## config.mk

```make
export PLATFORM = ihp-sg13g2
export DESIGN_NAME = butterfly_recombine_unit
export DESIGN_NICKNAME = d
export VERILOG_FILES = /design/src/rtl/butterfly_recombine_unit.sv
export SDC_FILE = /design/constraint.sdc
export NUM_CORES = 1
export LEC_CHECK = 0
export BUFFER_PORTS_ARGS = -buffer_cell sg13g2_buf_4
export CORE_MARGIN = 24
export CORE_UTILIZATION = 31
export CTS_CLUSTER_SIZE = 4
export DETAILED_ROUTE_END_ITERATION = 12
export GPL_ROUTABILITY_DRIVEN = 0
export SLEW_MARGIN = 30
export SYNTH_ARGS = -nofsm -noshare
export SYNTH_HDL_FRONTEND = slang
export SYNTH_SLANG_ARGS = --single-unit
```

## constraint.sdc

```tcl
create_clock -name clk -period 3.3 [get_ports clk]
set_clock_uncertainty 0.1 [all_clocks]
set_input_delay 0.66 -clock clk [delete_from_list [all_inputs] [get_ports clk]]
set_output_delay 0.66 -clock clk [all_outputs]
set_load 0.01 [all_outputs]
```

## src/rtl/butterfly_recombine_unit.sv

```systemverilog
// Recombines a radix-2 butterfly output pair into A = C1 + C2 and B = C1 - C2.
// Each component is either saturated or halved. The pipeline has two stages with valid/ready handshaking.
module butterfly_recombine_unit #(
  parameter int W = 12
) (
  input  logic           clk,
  input  logic           reset,
  input  logic           in_valid,
  output logic           in_ready,
  input  logic [2*W-1:0] in_c1,
  input  logic [2*W-1:0] in_c2,
  input  logic           in_div2,
  output logic           out_valid,
  input  logic           out_ready,
  output logic [2*W-1:0] out_a,
  output logic [2*W-1:0] out_b,
  output logic           out_sat,
  output logic [7:0]     sat_count,
  input  logic           sat_clr
);

  logic           s1_valid;
  logic [2*W-1:0] s1_c1;
  logic [2*W-1:0] s1_c2;
  logic           s1_div2;
  logic           s2_take;
  logic           s2_load;
  logic [W:0]     a_re, a_im, b_re, b_im;
  logic           beat_sat;

  // The result holds a clip flag in bit W and the W-bit component below it.
  function automatic logic [W:0] recombine(input logic [W-1:0] x, input logic [W-1:0] y,
                                           input logic sub, input logic div2);
    logic [W:0] r;
    logic [W:0] res;
    r = sub ? ({x[W-1], x} - {y[W-1], y}) : ({x[W-1], x} + {y[W-1], y});
    if (div2)
      res = {1'b0, r[W:1]};
    else if (r[W] != r[W-1])
      res = {1'b1, (r[W] ? {1'b1, {(W-1){1'b0}}} : {1'b0, {(W-1){1'b1}}})};
    else
      res = {1'b0, r[W-1:0]};
    return res;
  endfunction

  always_comb begin
    a_re = recombine(s1_c1[2*W-1:W], s1_c2[2*W-1:W], 1'b0, s1_div2);
    a_im = recombine(s1_c1[W-1:0],   s1_c2[W-1:0],   1'b0, s1_div2);
    b_re = recombine(s1_c1[2*W-1:W], s1_c2[2*W-1:W], 1'b1, s1_div2);
    b_im = recombine(s1_c1[W-1:0],   s1_c2[W-1:0],   1'b1, s1_div2);
    beat_sat = a_re[W] | a_im[W] | b_re[W] | b_im[W];
  end

  assign s2_take  = !out_valid || out_ready;
  assign s2_load  = s1_valid && s2_take;
  assign in_ready = !s1_valid || s2_take;

  always_ff @(posedge clk) begin
    if (reset) begin
      s1_valid <= 1'b0;
      s1_c1    <= '0;
      s1_c2    <= '0;
      s1_div2  <= 1'b0;
    end else if (in_valid && in_ready) begin
      s1_valid <= 1'b1;
      s1_c1    <= in_c1;
      s1_c2    <= in_c2;
      s1_div2  <= in_div2;
    end else if (s2_take) begin
      s1_valid <= 1'b0;
    end
  end

  always_ff @(posedge clk) begin
    if (reset) begin
      out_valid <= 1'b0;
      out_a     <= '0;
      out_b     <= '0;
      out_sat   <= 1'b0;
    end else if (s2_take) begin
      out_valid <= s1_valid;
      if (s1_valid) begin
        out_a   <= {a_re[W-1:0], a_im[W-1:0]};
        out_b   <= {b_re[W-1:0], b_im[W-1:0]};
        out_sat <= beat_sat;
      end
    end
  end

  always_ff @(posedge clk) begin
    if (reset || sat_clr)
      sat_count <= '0;
    else if (s2_load && beat_sat && sat_count != 8'hFF)
      sat_count <= sat_count + 8'd1;
  end

endmodule

```

Word-level counts from Yosys, hierarchy flattened --
Index checks and enable logic that the tools add are counted.
Operators by class: multiplexer cells 14, multiply operators 0, add/sub/neg operators 5, shifts and indexed selects 0, reduce and logical (&&, ||, !) cells 11, equality and inequality tests 5, $lt $le $gt $ge 0, bitwise gates (word level) 3, div/mod/pow operators 0
Operators by type and width (number):
- $mux 13 | 8
- $mux 12 | 4
- $add 12x12->13 | 2
- $sub 12x12->13 | 2
- $add 8x1->8 const B | 1
- $ne 8x8->1 const B | 1
- $logic_and 1x1->1 | 4
- $ne 1x1->1 | 4
- $logic_or 1x1->1 | 3
- $or 1x1->1 | 3
- $logic_not 1->1 | 2
- $mux 1 | 2
- $reduce_and 2->1 | 1
- $reduce_bool 2->1 | 1
Word-level totals: bits in latches 0, logic and storage cells 47, ROM bits 0, output and inout port bits 59, flip-flop bits (word level) 108, bits in writable memories 0, input port bits 54, memories 0

Longest topological paths before layout --
Gate-level depths: netlist of the first run.
depth in word-level cells 9, gate-level depth with buffers 13, gate-level depth less buffers 9

Least setup slack after synthesis of the first run --
No wires, ideal clock.
path type reg2reg, start register s1_c2[12], end register sat_count[0], required time 3062 ps, period minus slack after synthesis 1978 ps, stages on the path, launching flop included 13, buffers on the path 3, setup time 138 ps, data arrival time 1739 ps, slack 1322 ps, cell sequence dfrbpq_1 -> buf_8 -> a22oi_1 -> or4_1 -> a22oi_1 -> o21ai_1 -> a221oi_1 -> o21ai_1 -> buf_1 -> and2_1 -> buf_2 -> a21o_1 -> a221oi_1
Between the ends: longest elaborated chain between the ends 9, elaborated cells on any way between the ends 13, classes of those cells add/sub: 2; eq/ne: 2; mux: 4; bitwise: 3; reduce/logical: 2
RTL lines:
- from (decl) | RTL line 24 | logic [2*W-1:0] s1_c2;
- from (signal assigned) | RTL line 67 | s1_c2 <= in_c2;
- $add 12x12->13
- $ne 1x1->1 | RTL line 39 | else if (r[W] != r[W-1])
- $mux 13 | RTL line 39
- $mux 13 | RTL line 37 | if (div2)
- $or 1x1->1 | RTL line 51 | beat_sat = a_re[W] | a_im[W] | b_re[W] | b_im[W];
- $or 1x1->1 (*) (2 in a row) | RTL line 51
- $logic_and 1x1->1 (*) (2 in a row) | RTL line 93 | else if (s2_load && beat_sat && sat_count != 8'hFF)
- to (signal assigned) | RTL line 94 | sat_count <= sat_count + 8'd1;
- to (decl) | RTL line 18 | output logic [7:0] sat_count,
Mark *: on every way between the ends. The rest lies on a longest branch, timed or not. A chain may end at the register's enable or synchronous reset.

Final worst setup path of the first run --
start register s1_c2[4], end register sat_count[0]
Between the ends: longest elaborated chain between the ends 9, elaborated cells on any way between the ends 13, classes of those cells add/sub: 2; eq/ne: 2; mux: 4; bitwise: 3; reduce/logical: 2
RTL lines (RTL line):
- $add 12x12->13
- $ne 1x1->1 | 39
- $mux 13 | 39
- $mux 13 | 37
- $or 1x1->1 (2 in a row) | 51
- $or 1x1->1 (*) | 51
- $logic_and 1x1->1 (*) (2 in a row) | 93
Marks and branches as above.

==> results.yml, run 1 <==
route:
  post_drt_wl_per_cell_um: 26.0
  ant_nets: 0
  route.metal4.wl_um: 695
  drc_errors: 0
  vias_per_cell: 5.83
  num_vias: 6968
  metal3_length_mm: 15.9
  drtIter0Drc: 353
  drt-metal2-wl_mm: 14.4
  wirelength_mm: 31.0
  firstDrtPassIters: 5
outcome:
  status: "finished with violations"
  violations: "fanout limit"
sta:
  fin_crit_ps: 2360
  final_hold_viol_count: 0
  max_freq_ghz: 0.423
  finalSetupViolCount: 0
  tns_ps: 0
  slew_viol_final: 0
  min_period_over_period_pct: 71.6
  rsz0062_at_grt: "no"
  drv_fanout: 1
  max_slew_margin_pct: 81.9
  worstMarginPinSlew_ps: 455
  worst_hold_slack_ps: 190
final_layout:
  final_common_cell: "nand2_1"
  nFillCells: 2793
  antennaDiodeCount: 0
  area_growth_pct: 21.6
  final_cells: 1195
  drive_gt1_share_pct: 11.1
  layout_common_cells: "nand2_1 (179), a21oi_1 (134), buf_4 (112)"
  finalNetCount: 1247
clock_tree:
  cts_max_level: 4
  cts_resized: 0
  clk_latency_ps: 300
  path_clk_slew_ps: 30
  cts_setup_buffers: 0
  clock_tree.root_cell: "buf_8"
  hold_buffers: 0
  clk_path_buf_depth: 2
  cts_made_buffers: 17
  tritoncts: "built"
  cts_sinks: 108
power_and_ir_drop:
  power_density_mw_per_mm2: 221
  switching_share_pct: 20.7
  power_frac_comb_pct: 15.1
  power.internal_uw: 2830
  p_leak_uw: 1.69
  ir_worst_vdd_mv: 3.96
  pwr-share-seq_pct: 53.7
  clkPwrFrac_pct: 31.2
  switchingPower_uw: 740
yosys:
  ys_ff_latch: 108
  ys_seq_area_share_pct: 39.8
  ys_types: 32
  syn_inst: 987
  avgSynthCellArea_sq_um: 13.5
  yosysWarningCount: 1
  netlist_area_sq_mm: 0.0133
global_route:
  grt_pass1_wl_mm: 47.8
  grt.overflow.total: 0
  grt_max_degree: 17
  antenna_found_initial: 0
  grt_util_all_layers_pct: 6.38
  grt_pass1_vias: 7287
floorplan:
  dieHeight_um: 255
  fp.coreArea_sq_mm: 0.0422
  initial_core_util_pct: 31.5
  taps: 0
  rows: 54
  die_x_um: 255
  fp.dieArea_sq_mm: 0.0651
  ioPinCount: 113
flow_run:
  maxCapViolCount: 0
worst_hold_path:
  hold_path_class: "reg -> reg"
setup_path:
  crit_fanout: 8
  crit_type: "reg -> reg"
  cp-end-kind: "flip-flop"
  arrival_ps: 2430
  worstPathRequired_ps: 3360
  cp-start-kind: "flip-flop"
placement:
  placedCellCount: 1174
  port_buffers: 112
  dp_hpwl_mm: 25.8
-- Yosys cell counts --
master    number  share of area (%)
nor3_2         2               0.25
or2_1         15                1.0
buf_2          6               0.41
nor2_1        98                5.4
mux2_1         6               0.82
a21o_1        20                1.9
tiehi          1              0.055
a21oi_1      134                9.1
or4_1          3               0.33
a221oi_1      28                3.1
and2_1        31                2.1
and3_1         1              0.096
xor2_1        19                2.1
buf_8          4               0.71
buf_1         78                4.3
nor4_2         1               0.16
inv_1         24               0.98
nor2b_1       24                1.6
nand4_1        7               0.57
and4_1         3               0.33
dfrbpq_1     108                 40
nor4_1         7               0.57
xnor2_1       33                3.6
nand2b_1      33                2.3
a22oi_1       11               0.90
nand3b_1       2               0.19
or3_1          6               0.57
nor2_2         1              0.082
nand2_1      179                9.8
o21ai_1       64                4.4
nor3_1        27                1.8
nand3_1       11               0.75
-- power by group through the flow --
stage | Clock, uW | Sequential (uW) | Combinational, uW
after floorplan | 0 | 1910 | 362
after detailed placement | 0 | 1940 | 537
after CTS | 1140 | 1920 | 539
after global routing | 1190 | 1930 | 604
after global placement | 0 | 1930 | 533
final | 1110 | 1920 | 538
-- logic make-up after synthesis --
logic type,after synthesis,synth area share [%]
muxes,6,0.819
other,1,0.0546
AOI/OAI and AO/OA,257,19.4
and+or+nand+nor,451,27.9
DFF,108,39.8
buffers and inverters,112,6.36
xor gates and xnor gates,52,5.68
-- flip-flops by register name (all words and copies together) (netlist names) --
signal and flops:
out_valid 1, out_b 24, s1_c2 24, out_a 24, s1_div2 1, sat_count 8, out_sat 1, s1_c1 24
s1_valid 1
-- final timing paths --
kind | slack (ps) | endpoint | depth (start not counted) | startpoint
worst max register to register | 940 | sat_count[0] | 10 | s1_c2[4]
worst max-delay path | 940 | sat_count[0] | 10 | s1_c2[4]
worst min-delay path | 190 | out_a[19] | 2 | out_a[19]
worst min register to register | 190 | out_a[19] | 2 | out_a[19]
-- metrics by stage --
| step | utilization [%] | setup WS (ps) | total power [uW] | instance area, sq um |
|---|---|---|---|---|
| after floorplan | - | 1320 | 2280 | 14100 |
| after global placement | 36.4 | 1040 | 2470 | 15400 |
| after detailed placement | 36.4 | 975 | 2470 | 15400 |
| after CTS | 38.3 | 961 | 3600 | 16200 |
| after global routing | 38.3 | 726 | 3720 | 16200 |
| final | 38.3 | 936 | 3570 | 16200 |
-- per-layer routing --
layer   global-route usage, %  vias to the layer above  share of wire, %
Metal1                      -                     3711                 -
Metal2                   14.0                     3109                46
Metal3                   11.7                      146                51
Metal4                      0                        2               2.2
Metal5                      0                        -             0.013
-- final cells by class --
class	count	area (sq um)	share of cell area, %
Inverter	24	131	0.809
Tie cell	108	784	4.85
Timing Repair Buffer	168	2030	12.6
Multi-Input combinational cell	766	7150	44.2
Clock buffer	17	749	4.64
Sequential cell	108	5290	32.7
Clock inverter	4	21.8	0.135
-- critical path, cell delays in order (launching register included) --
cell	delay (ps)
dfrbpq_1	240
xnor2_1	200
nor3_1	150
nand3_1	200
a221oi_1	420
or2_1	220
a221oi_1	110
nor3_2	130
buf_1	190
nand2_1	110
a221oi_1	150
Power figures use the tool's default switching activity.
==> run 2: changes to the inputs <==
Clock period 3.3 ns to 2.05 ns, I/O delays scaled along.
==> run 2 against run 1 <==
The run still ends with fanout limit unresolved. Maximum frequency is 21% higher. Sequential share of layout area is 0.81 points lower. Sequential power is 60% higher. Total power is 62% higher. Combinational power is 69% higher. Global-route usage is 0.059 points higher. Register-to-register slack worse by 830 ps. Sequential cell count stayed put. Count of clock-buffer cells in the layout stayed put. Hold slack worse by 16 ps. Cell count is 4.0% higher. Clock power is 61% higher. Critical endpoint is now out_b[12]. Largest cell class unchanged. Highest routed layer is now Metal4.
==> results.yml, run 2 (same netlist as run 1, synthesis figures left out) <==
route:
  route.metal4.wl_um: 489
  firstDrtPassIters: 4
  wirelength_mm: 31.5
  num_vias: 7068
  metal3_length_mm: 16.0
  drc_errors: 0
  drt-metal2-wl_mm: 15.1
  post_drt_wl_per_cell_um: 25.4
  ant_nets: 0
  vias_per_cell: 5.69
  drtIter0Drc: 356
final_layout:
  final_common_cell: "nand2_1"
  finalNetCount: 1295
  design_area_sq_mm: 0.0166
  layout_common_cells: "nand2_1 (178), a21oi_1 (132), buf_4 (114)"
  drive_gt1_share_pct: 12.2
  area_growth_pct: 24.7
  antennaDiodeCount: 0
power_and_ir_drop:
  p_leak_uw: 1.68
  power_frac_comb_pct: 15.8
  power_density_mw_per_mm2: 349
  switching_share_pct: 20.9
  switchingPower_uw: 1210
  pwr-share-seq_pct: 53.3
  clkPwrFrac_pct: 30.9
  power.internal_uw: 4580
  ir_worst_vdd_mv: 6.36
global_route:
  grt_pass1_wl_mm: 48.1
  grt_util_all_layers_pct: 6.44
  grt_max_degree: 17
  grt.overflow.total: 0
  antenna_found_initial: 0
  grt_pass1_vias: 7391
placement:
  dp_hpwl_mm: 26.4
  port_buffers: 112
  place_area_sq_mm: 0.0157
  pre_cts_ws_ps: 39.4
outcome:
  status: "finished with violations"
  violations: "fanout limit"
clock_tree:
  path_clk_slew_ps: 30
  cts_sinks: 108
  hold_buffers: 0
  clk_path_buf_depth: 2
  tritoncts: "built"
  clk_latency_ps: 300
  cts_made_buffers: 17
  cts_max_level: 4
  clock_tree.root_cell: "buf_8"
floorplan:
  ioPinCount: 113
  fp.dieArea_sq_mm: 0.0651
  fp.coreArea_sq_mm: 0.0422
  die_x_um: 255
  rows: 54
  taps: 0
  dieHeight_um: 255
  initial_core_util_pct: 31.5
setup_path:
  cp-start-kind: "flip-flop"
  crit_fanout: 8
  crit_type: "reg -> reg"
  arrival_ps: 2030
  cp-end-kind: "flip-flop"
  rr_worst_depth: 11
  critPathMaxStageDelay_ps: 240
  slowest_stage: "dfrbpq_1"
  crit_chain: "nand2b_1 > o21ai_1 > a21oi_1 > o21ai_1 > a221oi_1 > buf_1 > buf_1 > and2_1 > nor4_1 > a21oi_1 > nor2_1"
  worstPathRequired_ps: 2130
sta:
  worstMarginPinSlew_ps: 306
  fin_crit_ps: 1950
  max_freq_ghz: 0.514
  finalWorstSetupSlack_ps: 104
  min_period_over_period_pct: 94.9
  final_hold_viol_count: 0
  max_slew_margin_pct: 87.8
  finalSetupViolCount: 0
  slew_viol_final: 0
  drv_fanout: 1
  rsz0062_at_grt: "yes"
flow_run:
  maxCapViolCount: 0
worst_hold_path:
  hold_path_class: "in -> reg"
  hold_depth: 3
run 2: cell types whose count changed in the layout (fill, tap and decap cells not counted), moves of 3 or more:
cell,previous run,this run
nor3_2,2,5
nor3_1,27,24
buf_2,0,7
buf_1,56,95
run 2: per-stage QoR:
step	power, uW	utilization [%]	hold WS [ps]	setup TNS, ps	cells
6_report	5780	39.3	174	0	1243
5_1_grt	6030	39.3	149	-131	1243
4_1_cts	5820	39.0	153	0	1234
3_5_place_dp	4010	37.2	194	0	1213
3_3_place_gp	4000	37.2	192	0	1213
2_1_floorplan	3660	-	187	0	1094
run 2: repair_timing:
item / 4_1_cts / 5_1_grt
setup buffers: 0 / 9
endpoints found under the setup margin: 0 / 35
gates resized for setup: 0 / 12
run 2: power by group through the flow:
| stage | Combinational, uW | Sequential, uW | Clock [uW] |
|---|---|---|---|
| final | 911 | 3080 | 1790 |
| after global routing | 1010 | 3100 | 1920 |
| after CTS | 900 | 3090 | 1830 |
| after detailed placement | 895 | 3110 | 0 |
| after global placement | 889 | 3110 | 0 |
| after floorplan | 583 | 3080 | 0 |
run 2: cell type report:
cell class	instances	area, sq um
Fill cell	2740	25600
Multi-Input combinational cell	766	7190
Sequential cell	108	5290
Timing Repair Buffer	216	2410
Tie cell	108	784
Clock buffer	17	749
Inverter	24	131
Clock inverter	4	21.8
run 2: path summary, 6_finish.rpt:
kind | startpoint | to | slack, ps
min reg2reg | out_a[19] | out_a[19] | 200
max | s1_c2[16] | out_b[12] | 100
min | in_c1[20] | s1_c1[20] | 170
max reg2reg | s1_c2[16] | out_b[12] | 100
run 2: per-layer routing:
layer,vias up,track usage [%],share of wire (%)
Metal4,0,0,1.6
Metal5,-,0,0
Metal1,3807,-,-
Metal3,100,11.8,51
Metal2,3161,14.2,48
run 2: critical path, delay by kind of cell, from the launching register on:
kind / cells / cell delay (ps)
compound gates: 5 / 710
buf+inv: 2 / 290
flops: 1 / 240
simple gates: 4 / 480
